This design was run with modified .lib files in place of the original ASAP7 PDK's. Gate delays, capacitances and power were changed (see the excerpt below), so these are not the results of the original ASAP7. The PDK's .lef, .gds and wire RC files are unchanged.

$ cat config.mk
export PLATFORM = asap7
export DESIGN_NAME = output_gain
export DESIGN_NICKNAME = d
export VERILOG_FILES = /design/src/rtl/output_gain.sv
export SDC_FILE = /design/constraint.sdc
export NUM_CORES = 1
export LEC_CHECK = 0
export BUFFER_PORTS_ARGS = -buffer_cell BUFx2_ASAP7_75t_R
export CORE_MARGIN = 0.75
export CORE_UTILIZATION = 45
export CORNER = WC
export DETAILED_ROUTE_END_ITERATION = 16
export PLACE_DENSITY = 0.65
export SLEW_MARGIN = 30
export SYNTH_ARGS = -nofsm -noshare
export SYNTH_HDL_FRONTEND = slang
export SYNTH_SLANG_ARGS = --single-unit
export TNS_END_PERCENT = 10
export WC_NLDM_LIB_FILES = /design/modified/asap7sc7p5t_AO_RVT_SS_nldm_211120.lib /design/modified/asap7sc7p5t_INVBUF_RVT_SS_nldm_220122.lib /design/modified/asap7sc7p5t_OA_RVT_SS_nldm_211120.lib /design/modified/asap7sc7p5t_SIMPLE_RVT_SS_nldm_211120.lib /design/modified/asap7sc7p5t_SEQ_RVT_SS_nldm_220123.lib
$ cat constraint.sdc
# times in ps, capacitances in fF
create_clock -name clk_48 -period 2090 [get_ports clk_48]
set_input_delay 313.5 -clock clk_48 [delete_from_list [all_inputs] [get_ports clk_48]]
set_output_delay 313.5 -clock clk_48 [all_outputs]
set_load 3 [all_outputs]
$ cat src/rtl/output_gain.sv
// Output gain stage: ramps a Q2.14 gain toward a selected target and applies it
// to each sample with floor-shift and 16-bit saturation; one cycle of latency.
module output_gain #(
    parameter int unsigned RAMP_STEP = 64
) (
    input  logic               clk_48,
    input  logic               reset_n,
    input  logic        [2:0]  gain,
    input  logic               mute,
    input  logic signed [15:0] gainIn,
    output logic signed [15:0] gainOut,
    output logic               ramping,
    output logic               muted,
    output logic        [15:0] dbg_cur_o,
    output logic        [1:0]  dbg_state_o
);

    typedef enum logic [1:0] {
        MUTED     = 2'd0,
        RAMP_UP   = 2'd1,
        RAMP_DOWN = 2'd2,
        STEADY    = 2'd3
    } state_t;

    localparam logic [16:0] STEP17 = 17'(RAMP_STEP);

    state_t             state_q, state_d;
    logic        [15:0] cur_q, cur_d;
    logic        [15:0] target_d;
    logic signed [15:0] gain_out_q, gain_out_d;
    logic               ramping_q, ramping_d;
    logic               muted_q, muted_d;

    logic        [16:0] cur17, tgt17, up_sum, dn_floor;
    logic signed [32:0] gain_in_ext, cur_sext, prod_w, shr_w;

    // Target gain table; mute overrides the selection.
    always_comb begin
        target_d = 16'd0;
        if (!mute) begin
            case (gain)
                3'd0:    target_d = 16'd4096;
                3'd1:    target_d = 16'd8192;
                3'd2:    target_d = 16'd11585;
                3'd3:    target_d = 16'd16384;
                3'd4:    target_d = 16'd23170;
                3'd5:    target_d = 16'd32768;
                3'd6:    target_d = 16'd46341;
                default: target_d = 16'd57344;
            endcase
        end
    end

    // Ramp arithmetic is done at 17 bits so neither direction can wrap.
    assign cur17    = {1'b0, cur_q};
    assign tgt17    = {1'b0, target_d};
    assign up_sum   = cur17 + STEP17;
    assign dn_floor = tgt17 + STEP17;

    always_comb begin
        cur_d = cur_q;
        if (cur_q < target_d) begin
            if (up_sum > tgt17) cur_d = target_d;
            else                cur_d = up_sum[15:0];
        end else if (cur_q > target_d) begin
            if (cur17 < dn_floor) cur_d = target_d;
            else                  cur_d = cur_q - STEP17[15:0];
        end
    end

    always_comb begin
        state_d   = STEADY;
        ramping_d = 1'b0;
        muted_d   = 1'b0;
        if (cur_d < target_d) begin
            state_d   = RAMP_UP;
            ramping_d = 1'b1;
        end else if (cur_d > target_d) begin
            state_d   = RAMP_DOWN;
            ramping_d = 1'b1;
        end else if (target_d == 16'd0) begin
            state_d = MUTED;
            muted_d = 1'b1;
        end
    end

    // Signed sample times zero-extended gain; the product always fits 33 bits.
    assign gain_in_ext = {{17{gainIn[15]}}, gainIn};
    assign cur_sext    = {17'd0, cur_q};
    assign prod_w      = gain_in_ext * cur_sext;
    assign shr_w       = prod_w >>> 14;

    always_comb begin
        gain_out_d = shr_w[15:0];
        if (shr_w > 33'sd32767)       gain_out_d = 16'sh7FFF;
        else if (shr_w < -33'sd32768) gain_out_d = 16'sh8000;
    end

    always_ff @(posedge clk_48 or negedge reset_n) begin
        if (!reset_n) begin
            state_q    <= MUTED;
            cur_q      <= 16'd0;
            gain_out_q <= 16'sd0;
            ramping_q  <= 1'b0;
            muted_q    <= 1'b1;
        end else begin
            state_q    <= state_d;
            cur_q      <= cur_d;
            gain_out_q <= gain_out_d;
            ramping_q  <= ramping_d;
            muted_q    <= muted_d;
        end
    end

    assign gainOut     = gain_out_q;
    assign ramping     = ramping_q;
    assign muted       = muted_q;
    assign dbg_cur_o   = cur_q;
    assign dbg_state_o = state_q;

endmodule

$ cat asap7_excerpts/config.mk
# Excerpt of asap7/config.mk
# A value set with ?= is a default, which the design's own settings replace.
export DONT_USE_CELLS          = *x1p*_ASAP7* *xp*_ASAP7*
export DONT_USE_CELLS          += SDF* ICG*
export PLACE_DENSITY ?= 0.60
export MIN_ROUTING_LAYER       ?= M2
export MIN_CLK_ROUTING_LAYER   ?= M4
export MAX_ROUTING_LAYER       ?= M7
$ cat asap7_excerpts/tech.lef
# Excerpt of asap7/lef/asap7_tech_1x_201209.lef
LAYER M2
  TYPE ROUTING ;
  DIRECTION HORIZONTAL ;
  WIDTH 0.018 ;
  PITCH 0.045 0.036 ;
END M2
LAYER M3
  TYPE ROUTING ;
  DIRECTION VERTICAL ;
  PITCH 0.036 ;
  WIDTH 0.018 ;
END M3
LAYER M4
  TYPE ROUTING ;
  DIRECTION HORIZONTAL ;
  PITCH 0.048 ;
  WIDTH 0.024 ;
END M4
LAYER M5
  TYPE ROUTING ;
  DIRECTION VERTICAL ;
  PITCH 0.048 ;
  WIDTH 0.024 ;
END M5
LAYER M6
  TYPE ROUTING ;
  DIRECTION HORIZONTAL ;
  PITCH 0.064 ;
  WIDTH 0.032 ;
END M6
LAYER M7
  TYPE ROUTING ;
  DIRECTION VERTICAL ;
  PITCH 0.064 ;
  WIDTH 0.032 ;
  TYPE ROUTING ;
  DIRECTION VERTICAL ;
END M7
# Excerpt of asap7/lef/asap7sc7p5t_28_R_1x_220121a.lef
SITE asap7sc7p5t
  CLASS CORE ;
  SIZE 0.054 BY 0.270 ;
END asap7sc7p5t
$ cat asap7_excerpts/setRC.tcl
# Excerpt of asap7/setRC.tcl
# kohm/um and fF/um, for estimates until the routed wires are extracted.
set_layer_rc -layer M2 -resistance 4.62311E-02 -capacitance 1.84542E-01
set_layer_rc -layer M3 -resistance 3.63251E-02 -capacitance 1.53955E-01
set_layer_rc -layer M4 -resistance 2.03083E-02 -capacitance 1.89434E-01
set_layer_rc -layer M5 -resistance 1.93005E-02 -capacitance 1.71593E-01
set_layer_rc -layer M6 -resistance 1.18619E-02 -capacitance 1.76146E-01
set_layer_rc -layer M7 -resistance 1.25311E-02 -capacitance 1.47030E-01
set_wire_rc -signal -resistance 3.23151E-02 -capacitance 1.73323E-01
set_wire_rc -clock -resistance 5.13971E-02 -capacitance 1.44549E-01
$ cat asap7_excerpts/modified/cells.lib
/* modified .lib (not the original values) */
/* An excerpt, not the whole library; the values are the modified ones that the flow read. It holds,
   for a selection of cell families, the type with the most total area after synthesis of the first
   run. Some cells of the worst setup path after synthesis of the first run are included. Delay
   tables are given for some arcs of that path, cut to the rows and columns near its slews and
   loads. Where several tables fit an arc's edges, the slowest sets its delay; tables that set no
   delay on this path are left out. Further tables are examples, with their first few index points
   only. Units and nominal conditions, the same in each file, are given once. Other cells,
   attributes and tables are omitted. */
/* /design/modified/asap7sc7p5t_AO_RVT_SS_nldm_211120.lib (modified) */
library (asap7sc7p5t_AO_RVT_SS_nldm_211120) {
  delay_model : table_lookup;
  capacitive_load_unit (1,ff);
  leakage_power_unit : "1pW";
  time_unit : "1ps";
  voltage_unit : "1V";
  nom_voltage : 0.63;
  lu_table_template (delay_template_7x7_x1) {
    variable_1 : input_net_transition;
    variable_2 : total_output_net_capacitance;
  }
  cell (AO21x1_ASAP7_75t_R) {
    area : 0.08748;
    leakage_power () {
      value : 1180.72;
    }
    pin (Y) {
      direction : output;
      function : "(A1 * A2) + (B)";
      max_capacitance : 46.08;
      timing () {
        related_pin : "B";
        timing_sense : positive_unate;
        timing_type : combinational;
        when : "(!A1 * A2)";
        cell_fall (delay_template_7x7_x1) {
          index_1 ("10, 20, 40, 80");
          index_2 ("0.72, 1.44");
          values ( \
            "53.0671, 60.6003", \
            "56.8881, 64.4401", \
            "64.5601, 72.1159", \
            "75.6323, 83.7359" \
          );
        }
      }
    }
    pin (A1) {
      direction : input;
      capacitance : 0.560812;
    }
    pin (A2) {
      direction : input;
      capacitance : 0.575795;
    }
    pin (B) {
      direction : input;
      capacitance : 0.576764;
    }
  }
}
/* /design/modified/asap7sc7p5t_INVBUF_RVT_SS_nldm_220122.lib (modified) */
library (asap7sc7p5t_INVBUF_RVT_SS_nldm_211120) {
  lu_table_template (delay_template_7x7_x1) {
    variable_1 : input_net_transition;
    variable_2 : total_output_net_capacitance;
  }
  power_lut_template (power_template_7x7_x1) {
    variable_1 : input_transition_time;
    variable_2 : total_output_net_capacitance;
  }
  cell (BUFx2_ASAP7_75t_R) {
    area : 0.0729;
    leakage_power () {
      value : 924.091;
    }
    pin (Y) {
      direction : output;
      function : "A";
      max_capacitance : 92.16;
      timing () {
        related_pin : "A";
        timing_sense : positive_unate;
        timing_type : combinational;
        cell_rise (delay_template_7x7_x1) {
          index_1 ("40, 80, 160");
          index_2 ("2.88, 5.76");
          values ( \
            "68.8733, 84.746", \
            "85.8319, 101.913", \
            "109.399, 125.602" \
          );
        }
      }
    }
    pin (A) {
      direction : input;
      capacitance : 0.49637;
    }
  }
  cell (INVx1_ASAP7_75t_R) {
    area : 0.04374;
    leakage_power () {
      value : 509.154;
    }
    pin (Y) {
      direction : output;
      function : "!A";
      max_capacitance : 46.08;
      timing () {
        related_pin : "A";
        timing_sense : negative_unate;
        timing_type : combinational;
        cell_rise (delay_template_7x7_x1) {
          index_1 ("10, 20, 40");
          index_2 ("1.44, 2.88");
          values ( \
            "14.7826, 23.122", \
            "18.0259, 26.384", \
            "24.1436, 33.2152" \
          );
        }
      }
      internal_power () {
        related_pin : "A";
        rise_power (power_template_7x7_x1) {
          index_1 ("5, 10");
          index_2 ("0.72, 1.44, 2.88");
          values ( \
            "0.093002, 0.0944377, 0.0954584", \
            "0.0903435, 0.0923899, 0.093593" \
          );
        }
      }
    }
    pin (A) {
      direction : input;
      capacitance : 0.590341;
    }
  }
}
/* /design/modified/asap7sc7p5t_OA_RVT_SS_nldm_211120.lib (modified) */
library (asap7sc7p5t_OA_RVT_SS_nldm_211120) {
  lu_table_template (delay_template_7x7_x1) {
    variable_1 : input_net_transition;
    variable_2 : total_output_net_capacitance;
  }
  cell (OA21x2_ASAP7_75t_R) {
    area : 0.10206;
    leakage_power () {
      value : 2096.37;
    }
    pin (Y) {
      direction : output;
      function : "(A1 * B) + (A2 * B)";
      max_capacitance : 92.16;
    }
    pin (A1) {
      direction : input;
      capacitance : 0.379624;
    }
    pin (A2) {
      direction : input;
      capacitance : 0.401764;
    }
    pin (B) {
      direction : input;
      capacitance : 0.39339;
    }
  }
  cell (OAI21x1_ASAP7_75t_R) {
    area : 0.11664;
    pin (Y) {
      direction : output;
      function : "(!A1 * !A2) + (!B)";
      max_capacitance : 46.08;
      timing () {
        related_pin : "A1";
        timing_sense : negative_unate;
        timing_type : combinational;
        cell_rise (delay_template_7x7_x1) {
          index_1 ("20, 40, 80");
          index_2 ("1.44, 2.88");
          values ( \
            "37.5319, 51.9345", \
            "47.1657, 61.4132", \
            "60.4905, 79.7342" \
          );
        }
      }
    }
    pin (A1) {
      direction : input;
      capacitance : 0.760898;
    }
    pin (A2) {
      direction : input;
      capacitance : 0.647032;
    }
    pin (B) {
      direction : input;
      capacitance : 0.863994;
    }
  }
}
/* /design/modified/asap7sc7p5t_SIMPLE_RVT_SS_nldm_211120.lib (modified) */
library (asap7sc7p5t_SIMPLE_RVT_SS_nldm_211120) {
  lu_table_template (delay_template_7x7_x1) {
    variable_1 : input_net_transition;
    variable_2 : total_output_net_capacitance;
  }
  power_lut_template (power_template_7x7_x1) {
    variable_1 : input_transition_time;
    variable_2 : total_output_net_capacitance;
  }
  cell (AND2x2_ASAP7_75t_R) {
    area : 0.08748;
    leakage_power () {
      value : 993.722;
    }
    pin (Y) {
      direction : output;
      function : "(A * B)";
      max_capacitance : 92.16;
      timing () {
        related_pin : "A";
        timing_sense : positive_unate;
        timing_type : combinational;
        cell_fall (delay_template_7x7_x1) {
          index_1 ("40, 80, 160");
          index_2 ("1.44, 2.88");
          values ( \
            "60.5053, 67.2746", \
            "77.8495, 84.9546", \
            "101.174, 108.973" \
          );
        }
      }
      internal_power () {
        related_pin : "B";
        rise_power (power_template_7x7_x1) {
          index_1 ("5, 10, 20");
          index_2 ("1.44, 2.88, 5.76");
          values ( \
            "0.20966, 0.218796, 0.226909", \
            "0.207096, 0.215626, 0.223962", \
            "0.201734, 0.209635, 0.217505" \
          );
        }
      }
    }
    pin (A) {
      direction : input;
      capacitance : 0.487771;
    }
    pin (B) {
      direction : input;
      capacitance : 0.534523;
    }
  }
  cell (FAx1_ASAP7_75t_R) {
    area : 0.20412;
    leakage_power () {
      value : 1379.55;
    }
    pin (CON) {
      direction : output;
      function : "(!A * !B) + (!A * !CI) + (!B * !CI)";
      max_capacitance : 46.08;
      internal_power () {
        related_pin : "CI";
        when : "(!A * B)";
        rise_power (power_template_7x7_x1) {
          index_1 ("5, 10, 20");
          index_2 ("0.72, 1.44, 2.88");
          values ( \
            "0.162391, 0.162969, 0.16373", \
            "0.161401, 0.1624, 0.163351", \
            "0.158886, 0.160131, 0.161646" \
          );
        }
      }
    }
    pin (SN) {
      direction : output;
      function : "(A * B * !CI) + (A * !B * CI) + (!A * B * CI) + (!A * !B * !CI)";
      max_capacitance : 46.08;
      timing () {
        related_pin : "A";
        timing_sense : positive_unate;
        timing_type : combinational;
        when : "(B * !CI)";
        cell_fall (delay_template_7x7_x1) {
          index_1 ("20, 40");
          index_2 ("0.72, 1.44, 2.88");
          values ( \
            "60.8975, 82.5186, 125.398", \
            "65.9174, 87.6565, 130.55" \
          );
        }
      }
    }
    pin (A) {
      direction : input;
      capacitance : 1.78231;
    }
    pin (B) {
      direction : input;
      capacitance : 1.95016;
    }
    pin (CI) {
      direction : input;
      capacitance : 1.47987;
    }
  }
  cell (NAND2x1_ASAP7_75t_R) {
    area : 0.08748;
    leakage_power () {
      value : 734.328;
    }
    pin (Y) {
      direction : output;
      function : "(!A) + (!B)";
      max_capacitance : 46.08;
      timing () {
        related_pin : "A";
        timing_sense : negative_unate;
        timing_type : combinational;
        cell_rise (delay_template_7x7_x1) {
          index_1 ("5, 10, 20");
          index_2 ("0.72, 1.44");
          values ( \
            "20.0779, 26.4444", \
            "22.2834, 28.7045", \
            "27.0285, 33.4107" \
          );
        }
      }
    }
    pin (A) {
      direction : input;
      capacitance : 0.897152;
    }
    pin (B) {
      direction : input;
      capacitance : 0.896711;
    }
  }
  cell (NOR2x1_ASAP7_75t_R) {
    area : 0.08748;
    leakage_power () {
      value : 1163.18;
    }
    pin (Y) {
      direction : output;
      function : "(!A * !B)";
      max_capacitance : 46.08;
      timing () {
        related_pin : "A";
        timing_sense : negative_unate;
        timing_type : combinational;
        cell_rise (delay_template_7x7_x1) {
          index_1 ("5, 10, 20");
          index_2 ("0.72, 1.44");
          values ( \
            "13.2475, 17.6651", \
            "14.798, 19.2483", \
            "17.4821, 21.9657" \
          );
        }
      }
    }
    pin (A) {
      direction : input;
      capacitance : 0.770968;
    }
    pin (B) {
      direction : input;
      capacitance : 0.783636;
    }
  }
  cell (OR3x1_ASAP7_75t_R) {
    area : 0.08748;
    leakage_power () {
      value : 564.818;
    }
    pin (Y) {
      direction : output;
      function : "(A) + (B) + (C)";
      max_capacitance : 46.08;
      timing () {
        related_pin : "C";
        timing_sense : positive_unate;
        timing_type : combinational;
        cell_fall (delay_template_7x7_x1) {
          index_1 ("40, 80");
          index_2 ("0.72, 1.44");
          values ( \
            "59.4542, 66.0163", \
            "66.4753, 73.2941" \
          );
        }
      }
    }
    pin (A) {
      direction : input;
      capacitance : 0.61508;
    }
    pin (B) {
      direction : input;
      capacitance : 0.572211;
    }
    pin (C) {
      direction : input;
      capacitance : 0.572795;
    }
  }
  cell (TIEHIx1_ASAP7_75t_R) {
    area : 0.04374;
    leakage_power () {
      value : 0.925386;
    }
    pin (H) {
      direction : output;
      function : "1";
    }
  }
  cell (XNOR2x2_ASAP7_75t_R) {
    area : 0.16038;
    leakage_power () {
      value : 1475.98;
    }
    pin (Y) {
      direction : output;
      function : "(A * B) + (!A * !B)";
      max_capacitance : 92.16;
      timing () {
        related_pin : "A";
        timing_sense : negative_unate;
        timing_type : combinational;
        when : "!B";
        cell_fall (delay_template_7x7_x1) {
          index_1 ("40, 80, 160, 320");
          index_2 ("1.44, 2.88");
          values ( \
            "96.9133, 105.582", \
            "110.659, 119.384", \
            "130.823, 139.468", \
            "160.513, 169.162" \
          );
        }
      }
    }
    pin (A) {
      direction : input;
      capacitance : 1.0285;
    }
    pin (B) {
      direction : input;
      capacitance : 0.979022;
    }
  }
}
/* /design/modified/asap7sc7p5t_SEQ_RVT_SS_nldm_220123.lib (modified) */
library (asap7sc7p5t_SEQ_RVT_SS_nldm_220123) {
  lu_table_template (delay_template_7x7) {
    variable_1 : input_net_transition;
    variable_2 : total_output_net_capacitance;
  }
  cell (DFFASRHQNx1_ASAP7_75t_R) {
    area : 0.37908;
    leakage_power () {
      value : 3203.51;
    }
    pin (QN) {
      direction : output;
      function : "IQN";
      max_capacitance : 46.08;
      timing () {
        related_pin : "CLK";
        timing_sense : non_unate;
        timing_type : rising_edge;
        cell_rise (delay_template_7x7) {
          index_1 ("5, 10");
          index_2 ("0.72, 1.44");
          values ( \
            "106.33, 117.794", \
            "108.927, 120.412" \
          );
        }
      }
    }
    pin (CLK) {
      direction : input;
      capacitance : 0.338506;
    }
    pin (D) {
      direction : input;
      capacitance : 0.411693;
    }
    pin (RESETN) {
      direction : input;
      capacitance : 0.54914;
    }
    pin (SETN) {
      direction : input;
      capacitance : 0.8006;
    }
    ff (IQN,IQNN) {
      clear : "!SETN";
      clocked_on : "CLK";
      next_state : "!D";
      preset : "!RESETN";
    }
  }
}
Results with the modified .lib:
# The excerpt's cells in the synthesized netlist of the first run

Instances and area:

| cell type        | count | area of all instances (sq um) |
|---|---|---|
| FAx1             | 189   | 38.579 |
| AND2x2           | 269   | 23.532 |
| INVx1            | 377   | 16.490 |
| DFFASRHQNx1      | 36    | 13.647 |
| XNOR2x2          | 78    | 12.510 |
| AO21x1           | 78    | 6.823 |
| BUFx2            | 75    | 5.468 |
| NOR2x1           | 60    | 5.249 |
| NAND2x1          | 52    | 4.549 |
| OA21x2           | 44    | 4.491 |
| OR3x1            | 44    | 3.849 |
| OAI21x1          | 14    | 1.633 |
| TIEHIx1          | 1     | 0.044 |
| other types (40) | 324   | 41.611 |
| all cells        | 1641  | 178.474 |

# Worst setup path after synthesis of the first run, arc by arc

No wires, ideal clock.

Path kind: in2reg
Input arrival: 313.5 ps

Arcs:

| cell type      | timing arc | edge in and out | input transition (ps) | fanout | output load (fF) | cell delay (ps) | arrival at the output (ps) |
|---|---|---|---|---|---|---|---|
| BUFx2          | A to Y     | fall to fall    | 0.0                   | 10     | 5.61             | 62.6            | 376.1 |
| AND2x2         | A to Y     | fall to fall    | 57.1                  | 1      | 1.78             | 69.5            | 445.7 |
| FAx1           | A to SN    | fall to fall    | 27.7                  | 1      | 0.59             | 58.9            | 504.6 |
| INVx1          | A to Y     | fall to rise    | 36.2                  | 1      | 1.95             | 26.1            | 530.7 |
| FAx1           | B to CON   | rise to fall    | 33.0                  | 2      | 1.80             | 40.6            | 571.3 |
| FAx1           | CON to SN  | fall to rise    | 55.4                  | 1      | 0.50             | 27.8            | 599.1 |
| BUFx2          | A to Y     | rise to rise    | 49.6                  | 8      | 5.08             | 85.1            | 684.2 |
| INVx1          | A to Y     | rise to fall    | 69.2                  | 3      | 1.74             | 29.0            | 713.2 |
| OA211x2        | C to Y     | fall to fall    | 30.6                  | 1      | 0.58             | 93.7            | 806.8 |
| BUFx3          | A to Y     | fall to fall    | 31.1                  | 4      | 3.45             | 63.1            | 869.9 |
| FAx1           | B to SN    | fall to rise    | 31.8                  | 2      | 1.78             | 85.8            | 955.7 |
| XNOR2x2        | A to Y     | rise to fall    | 100.8                 | 1      | 1.95             | 119.0           | 1074.7 |
| [2 not listed] | n/a        | n/a             | n/a                   | n/a    | n/a              | n/a             | n/a |
| OR3x1          | C to Y     | fall to fall    | 43.8                  | 1      | 0.55             | 58.6            | 1227.6 |
| AO21x1         | A1 to Y    | fall to fall    | 21.4                  | 1      | 0.27             | 51.3            | 1278.9 |
| OA211x2        | C to Y     | fall to fall    | 21.5                  | 2      | 1.15             | 92.3            | 1371.2 |
| AO21x1         | B to Y     | fall to fall    | 35.7                  | 1      | 0.27             | 58.2            | 1429.4 |
| OA211x2        | B to Y     | fall to fall    | 18.5                  | 3      | 1.79             | 90.9            | 1520.2 |
| AO21x1         | A1 to Y    | fall to fall    | 40.8                  | 6      | 5.06             | 103.8           | 1624.1 |
| AO21x1         | A1 to Y    | fall to fall    | 92.1                  | 2      | 1.28             | 88.7            | 1712.8 |
| OA21x2         | A2 to Y    | fall to fall    | 37.3                  | 2      | 1.78             | 72.6            | 1785.4 |
| OAI21x1        | A1 to Y    | fall to rise    | 30.6                  | 3      | 1.51             | 43.3            | 1828.7 |
| AO21x1         | B to Y     | rise to rise    | 57.0                  | 6      | 3.38             | 84.4            | 1913.2 |
| BUFx3          | A to Y     | rise to rise    | 88.2                  | 10     | 5.61             | 90.9            | 2004.0 |
| AO21x1         | A1 to Y    | rise to rise    | 56.8                  | 1      | 0.41             | 53.8            | 2057.9 |

Data arrival time: 2057.9 ps
Required time: 2037.8 ps
Setup slack: -20.0 ps

Results with the modified .lib:
==> results of run 1 <==
-- final cells by class --
type,instances,share of cell area [%]
inverter,379,8.89
multi-input combinational,1129,74.8
clock inverter,3,0.0780
timing repair buffer,121,5.52
clock buffer,5,0.273
sequential,36,7.30
tie,36,0.842
tap,146,2.28
-- state kept, by name, indices dropped and copies added, names as in the netlist --
register,flops
ramping,1
gainOut,16
dbg_state_o,2
dbg_cur_o,16
muted,1
-- synthesized netlist by cell type (all sizes together) (35+ instances only) --
cell / number
XOR2: 35
NOR2: 61
AND3: 47
OR3: 45
INV: 379
BUF: 96
AO21: 79
FA: 189
DFFASRHQN: 36
AND2: 270
NAND2: 53
OA21: 44
XNOR2: 82
-- layer usage --
metal / GRT usage (%) / routed length (um) / vias to the layer above
M7: 0 / 0 / -
M6: 0 / 0 / 0
M5: 1.26 / 57 / 0
M4: 2.75 / 436 / 80
M3: 23.3 / 2080 / 891
M2: 24.4 / 1350 / 7637
M1: - / - / 4743
-- worst max path at each step --
stage                 startpoint          end  cells past startpoint
global route        dbg_cur_o[4]   gainOut[1]                     23
CTS                 dbg_cur_o[4]  gainOut[14]                     23
detailed placement     gainIn[1]  gainOut[14]                     23
finish              dbg_cur_o[4]  gainOut[14]                     23
floorplan              gainIn[5]  gainOut[10]                     26
global placement       gainIn[3]  gainOut[12]                     24
-- kinds of logic after synthesis --
family | Yosys count
AO/OA/AOI/OAI | 243
buffers and inverters | 475
XOR/XNOR | 117
AND/OR/NAND/NOR | 547
adder cells (fa/ha/maj) | 222
flip-flops | 36
other | 1
-- critical path: stages (launching register included) --
cell and delay (ps):
DFFASRHQNx1 178, INVx1 67, BUFx3 91, AND2x2 64
FAx1 63, INVx1 25, FAx1 79, INVx1 34
OA211x2 117, FAx1 98, XNOR2x2 121, FAx1 54
NOR2x1 46, OR3x1 61, AO21x1 52, OA211x2 94
AO21x1 59, OA211x2 101, AO21x2 91, AO21x1 73
OA21x2 74, OAI21x1 50, OA31x2 134, AO21x1 73
-- metrics by stage --
step                      instance area, um2  TNS [ps]  std cells  hold slack, ps
after global placement                   184      -505       1831             145
after CTS                                186         0       1851             146
final                                    187         0       1855             146
after global routing                     187         0       1855             149
after detailed placement                 186         0       1843             146
after floorplan                          180         0       1676             127
==> flow_summary.ini, run 1 <==
[status]
status = completed

[worst_hold_path]
min_path_cells = 1
holdPathEnd = dbg_cur_o[4]
min-delay-start = dbg_cur_o[4]
hold_class = reg2reg

[clock_network]
clkSinkCount = 36
postCtsSetupBuffers = 0
ctsResizeCount = 0
clockBufferDepth = 2
htreeDepth = 2
clockRootBuffer = BUFx4
path_clk_slew_ps = 50
tritoncts = done
clk-insertion-delay-late_ps = 149
numCtsBuffers = 5
cts_hold_buffers = 0

[final_layout]
seq_area_um2 = 13.6
antenna_cells = 0
final_common_cell = INVx1
multi_input_area_um2 = 140
most-common-layout-cells = 379 x INVx1, 269 x AND2x2, 189 x FAx1
syn2layout_area_growth_pct = 4.72
nets = 1919
drive_gt1_share_pct = 39.4
fillers = 2102
fin_util_pct = 47.7

[timing]
setup_viol = 0
fin_crit_ps = 1946
hold_violations = 0
maxSlewViolCount = 0
fin_crit_sh_pct = 93.1
fin_ws_ps = 144
clock_skew_ps = 11.8
maxSlewHeadroom_pct = 36.0
clock.fmax_mhz = 514
tightest_slew_ps = 205
rsz0062_at_grt = false

[detailed_routing]
wl_per_cell_um = 2.11
vias = 13400
drtPass1Iterations = 4
remaining_drc_errors = 0
detail-route-antenna-nets = 0
viasPerCell = 7.20
drtIter0Drc = 331
wl_um = 3920

[yosys]
synth_cell_type_count = 53
syn_inst = 1641
synth-simple-area-share_pct = 27.5
synth_xor_area_share_pct = 10.5
synth_top_area_share_pct = 21.6
synth_area_leaders = FAx1 22%, AND2x2 13%, INVx1 9.2%
syn_area_um2 = 178
synth-compound-area-share_pct = 16.3
yosys.area_share.adder_pct = 24.0
ys.flop_type = DFFASRHQNx1
synth.largest_area_cell = FAx1
yosys_warnings = 1
ys_seq_area_share_pct = 7.65
synthArstFlopShare_pct = 100
synth.avg_cell_area_um2 = 0.109
synth_comb_area_leader = simple AND/OR/NAND/NOR gates
ys_ff_latch = 36

[global_routing]
grt.total_usage_pct = 10.7
grt_overflow = 0
grt_pass1_wl_um = 6380
grt_pass1_vias = 12700
grt_max_degree = 22

[floorplanning]
die_w_um = 21.4
rows = 73
die_y_um = 21.4
io_pins = 58
start_util_pct = 45.6
core_area_um2 = 392
dieArea_um2 = 459

[critical_path]
reg2reg_from = dbg_cur_o[4]
crit_path_start_kind = flop
cp_max_fo = 15
cp.required_ps = 2195
r2r_end = gainOut[14]
r2r_cells = 23
setup.worst_path.end_class = flop
arrival_ps = 2050
rrSetupSlack_ps = 144
crit_type = reg2reg

[place]
dpl.hpwl_um = 3310
gp_congestion = 0.608
io_buffers = 57
pre_cts_slack_ps = 2.63

[job]
max_cap_violations = 0
Power of run 1 is not shown: default switching activity piles up to over one toggle a cycle in this logic, so the estimate is an artifact.
==> inputs of run 2 (changes only) <==
Settings changed: MAX_ROUTING_LAYER from default to M5.
Results with the modified .lib:
==> flow_summary.ini, run 2 (synthesis gave the netlist of run 1 again) <==
[status]
status = completed

[clock_network]
clockBufferDepth = 2
numCtsBuffers = 5
clkSinkCount = 36
clockRootBuffer = BUFx4
ctsResizeCount = 0
path_clk_slew_ps = 50
htreeDepth = 2
cts_hold_buffers = 0
clk-insertion-delay-late_ps = 150
postCtsSetupBuffers = 0
tritoncts = done

[worst_hold_path]
hold_class = reg2reg
holdPathEnd = dbg_cur_o[4]
min-delay-start = dbg_cur_o[4]
min_path_cells = 1

[global_routing]
m4_usage_pct = 1.97
grtUsagem2_pct = 25.0
gr-usage-m3_pct = 23.3
grt_overflow = 0
grt_pass1_wl_um = 6330
busiest_layer = M2
grt.total_usage_pct = 13.9
grt_pass1_vias = 12600
grt_max_degree = 22

[job]
max_cap_violations = 0

[timing]
hold_violations = 0
maxSlewHeadroom_pct = 34.4
fin_crit_sh_pct = 95.2
setup_viol = 0
rsz0062_at_grt = false
fin_crit_ps = 1989
maxSlewViolCount = 0
clock.fmax_mhz = 503
tightest_slew_ps = 210
clock_skew_ps = 13.4

[detailed_routing]
remaining_drc_errors = 0
drtPass1Iterations = 7
wl_um = 3880
drtIter0Drc = 363
detail-route-antenna-nets = 0
viasPerCell = 7.09
wl_per_cell_um = 2.09
vias = 13100

[final_layout]
drive_gt1_share_pct = 39.4
fillers = 2186
final_common_cell = INVx1
most-common-layout-cells = 379 x INVx1, 269 x AND2x2, 189 x FAx1
fin_cells = 1853
antenna_cells = 0
nets = 1917
fin_util_pct = 47.7
syn2layout_area_growth_pct = 4.64

[critical_path]
r2r_cells = 23
crit_type = reg2reg
cp.required_ps = 2196
crit_path_start_kind = flop
arrival_ps = 2095
r2r_end = gainOut[4]
setup.worst_path.end_class = flop
reg2reg_from = dbg_cur_o[1]
rrSetupSlack_ps = 101
cp_max_fo = 15

[floorplanning]
rows = 73
start_util_pct = 45.6
core_area_um2 = 392
dieArea_um2 = 459
die_w_um = 21.4
io_pins = 58
die_y_um = 21.4

[place]
io_buffers = 57
gp_congestion = 0.687
dpl.hpwl_um = 3300
post-place-cells = 1843
==> run 2: cell types whose count changed in the layout (fill, tap and decap cells not counted), sizes merged <==
cell  before  now
BUF      126  124
==> run 2: worst max-delay path by stage <==
stage                  from           to  slack [ps]  cells past startpoint
3_5_place_dp      gainIn[1]   gainOut[4]           9                     23
4_1_cts        dbg_cur_o[1]   gainOut[4]          88                     23
6_report       dbg_cur_o[1]   gainOut[4]         101                     23
5_1_grt        dbg_cur_o[1]   gainOut[4]           6                     23
3_3_place_gp      gainIn[1]   gainOut[1]         -21                     24
2_1_floorplan     gainIn[5]  gainOut[10]          14                     26
==> run 2: critical path, stage by stage, from the launching register on <==
cell         delay, ps
DFFASRHQNx1        149
INVx1               90
BUFx3              116
AND2x2              68
FAx1                64
INVx1               28
FAx1                82
INVx1               34
OA211x2            117
FAx1                97
XNOR2x2            121
FAx1                54
NOR2x1              47
OR3x1               61
AO21x1              52
OA211x2             94
AO21x1              60
OA211x2            103
AO21x2              99
AO21x1              77
OA21x2              73
OAI21x1             47
OA31x2             132
AO21x1              74
==> run 2: final cells by class <==
class                      count  area [um2]  share of cell area (%)
timing repair buffer         119        10.2                    5.44
inverter                     379        16.6                    8.90
clock buffer                   5       0.510                   0.273
tie                           36        1.57                   0.843
tap                          146        4.26                    2.28
clock inverter                 3       0.146                  0.0781
sequential                    36        13.6                    7.31
multi-input combinational   1129         140                    74.9
==> run 2: per-stage QoR <==
| stage | setup TNS, ps | hold slack [ps] | worst slack (ps) | cell area [um2] |
|---|---|---|---|---|
| final | 0 | 144 | 101 | 187 |
| after global routing | 0 | 148 | 6.12 | 187 |
| after CTS | 0 | 144 | 88.5 | 186 |
| after detailed placement | 0 | 144 | 9.34 | 186 |
| after global placement | -314 | 142 | -21.4 | 184 |
| after floorplan | 0 | 127 | 14.1 | 180 |
==> run 2: metal layers <==
layer	up-vias	share of wire (%)	wire [um]
M1	4739	-	-
M2	7524	35	1360
M3	816	53	2060
M4	60	10	406
M5	0	1.3	50
M6	0	0	0
M7	-	0	0
Power of run 2 is left out for the same reason.
==> inputs of run 3 (changes only) <==
--- a/config.mk
+++ b/config.mk
@@ -10,4 +10,5 @@
 export CORE_UTILIZATION = 45
 export CORNER = WC
+export CTS_CLUSTER_SIZE = 25
 export DETAILED_ROUTE_END_ITERATION = 16
 export MAX_ROUTING_LAYER = M5
==> constraint.sdc (replaced) <==
# times in ps, capacitances in fF
create_clock -name clk_48 -period 1815 [get_ports clk_48]
set_input_delay 0 -clock clk_48 [delete_from_list [all_inputs] [get_ports clk_48]]
set_output_delay 0 -clock clk_48 [all_outputs]
set_load 3 [all_outputs]
Results with the modified .lib:
==> flow_summary.ini, run 3 (synthesis gave the netlist of run 1 again) <==
[worst_hold_path]
hold_class = in2reg

[floorplanning]
die_w_um = 21.4
start_util_pct = 45.6
die_y_um = 21.4
core_area_um2 = 392
rows = 73
dieArea_um2 = 459
io_pins = 58

[final_layout]
nets = 1957
fin_util_pct = 48.8
final_common_cell = INVx1
fillers = 2099
antenna_cells = 0
most-common-layout-cells = 369 x INVx1, 265 x AND2x2, 189 x FAx1
syn2layout_area_growth_pct = 7.16
multi_input_area_um2 = 141
seq_area_um2 = 13.6
drive_gt1_share_pct = 41.5

[global_routing]
grt_pass1_vias = 12500
grt_pass1_wl_um = 6360
grt_overflow = 0
grtUsagem2_pct = 24.7
grt_max_degree = 22
busiest_layer = M2
gr-usage-m3_pct = 23.8
grt.total_usage_pct = 14.0
m4_usage_pct = 2.13

[critical_path]
r2r_cells = 23
crit_path_start_kind = flop
setup.worst_path.end_class = flop
rrSetupSlack_ps = 12
r2r_end = gainOut[14]
endpoint = gainOut[14]
cp_max_fo = 8
arrival_ps = 1906
crit_start = dbg_cur_o[1]
reg2reg_from = dbg_cur_o[1]
crit_type = reg2reg
cp.required_ps = 1918

[timing]
rsz0062_at_grt = true
hold_violations = 0
maxSlewHeadroom_pct = 34.6
fin_crit_ps = 1803
setup_viol = 0
clock_skew_ps = 12.3
tightest_slew_ps = 209
clock.fmax_mhz = 555
fin_crit_sh_pct = 99.4
maxSlewViolCount = 0

[clock_network]
htreeDepth = 2
numCtsBuffers = 5
tritoncts = done
clockRootBuffer = BUFx4
clkSinkCount = 36
clk-insertion-delay-late_ps = 147
path_clk_slew_ps = 56
clockBufferDepth = 2

[detailed_routing]
m4WireLength_um = 437
drtIter0Drc = 387
detail-route-antenna-nets = 0
wl_per_cell_um = 2.12
viasPerCell = 7.04
drtPass1Iterations = 4
wl_um = 4010
wl_m2_um = 1370
wl_m3_um = 2130
vias = 13300
remaining_drc_errors = 0

[place]
io_buffers = 57
dpl.hpwl_um = 3340
gp_congestion = 0.674

[status]
status = completed

[job]
max_cap_violations = 0
run 3: critical path: stages (launching register included):
cell,delay (ps)
DFFASRHQNx1,162
INVx2,31
BUFx6f,59
AND2x4,49
FAx1,58
INVx1,25
FAx1,92
INVx2,22
OA211x2,99
FAx1,94
XNOR2x2,117
FAx1,49
NOR2x1,46
OR3x1,60
AO21x1,52
OA211x2,96
AO21x1,60
OA211x2,103
AO21x2,92
AO21x1,72
OA21x2,72
OAI21x1,60
OA31x2,121
AO21x1,62
run 3: per-stage QoR:
| stage | cells | setup WS (ps) | area (um2) | hold slack [ps] | setup TNS [ps] |
|---|---|---|---|---|---|
| 2_1_floorplan | 1676 | -83.2 | 181 | -60.4 | -962 |
| 3_3_place_gp | 1853 | -19.7 | 187 | 24.6 | -291 |
| 3_5_place_dp | 1855 | -12.2 | 187 | 25.6 | -111 |
| 4_1_cts | 1877 | -0.166 | 189 | 14.4 | -0.166 |
| 5_1_grt | 1893 | -45.9 | 191 | 16.4 | -539 |
| 6_report | 1893 | 11.8 | 191 | 25.4 | 0 |
run 3: worst min-delay path by stage:
stage                 start            to  slack [ps]  cells past startpoint
finish              gain[2]  dbg_cur_o[2]          25                      3
global placement    reset_n    gainOut[1]          25                      1
floorplan           reset_n         muted         -60                      0
CTS                 gain[2]  dbg_cur_o[2]          14                      3
global route        gain[2]  dbg_cur_o[2]          16                      3
detailed placement  reset_n    gainOut[2]          26                      1
run 3: final cells by class:
cell class,count,share of cell area [%]
Clock buffer,6,0.343
Timing Repair Buffer,157,7.18
Sequential cell,36,7.14
Tie cell,36,0.823
Inverter,379,8.75
Multi-Input combinational cell,1131,73.5
Clock inverter,2,0.0686
Tap cell,146,2.23
run 3: metal layers:
layer / up-vias / part of all wire, %
M7: - / 0
M3: 819 / 53
M6: 0 / 0
M4: 69 / 11
M2: 7618 / 34
M1: 4822 / -
M5: 0 / 1.7
run 3: repair_timing:
action,in CTS,in global routing
hold buffers,6,0
pin swaps,16,31
gates resized for setup,9,10
endpoints found under the hold margin,38,0
cloned,2,1
endpoints found under the setup margin,15,15
setup buffers,6,13
Power of run 3 is left out for the same reason.
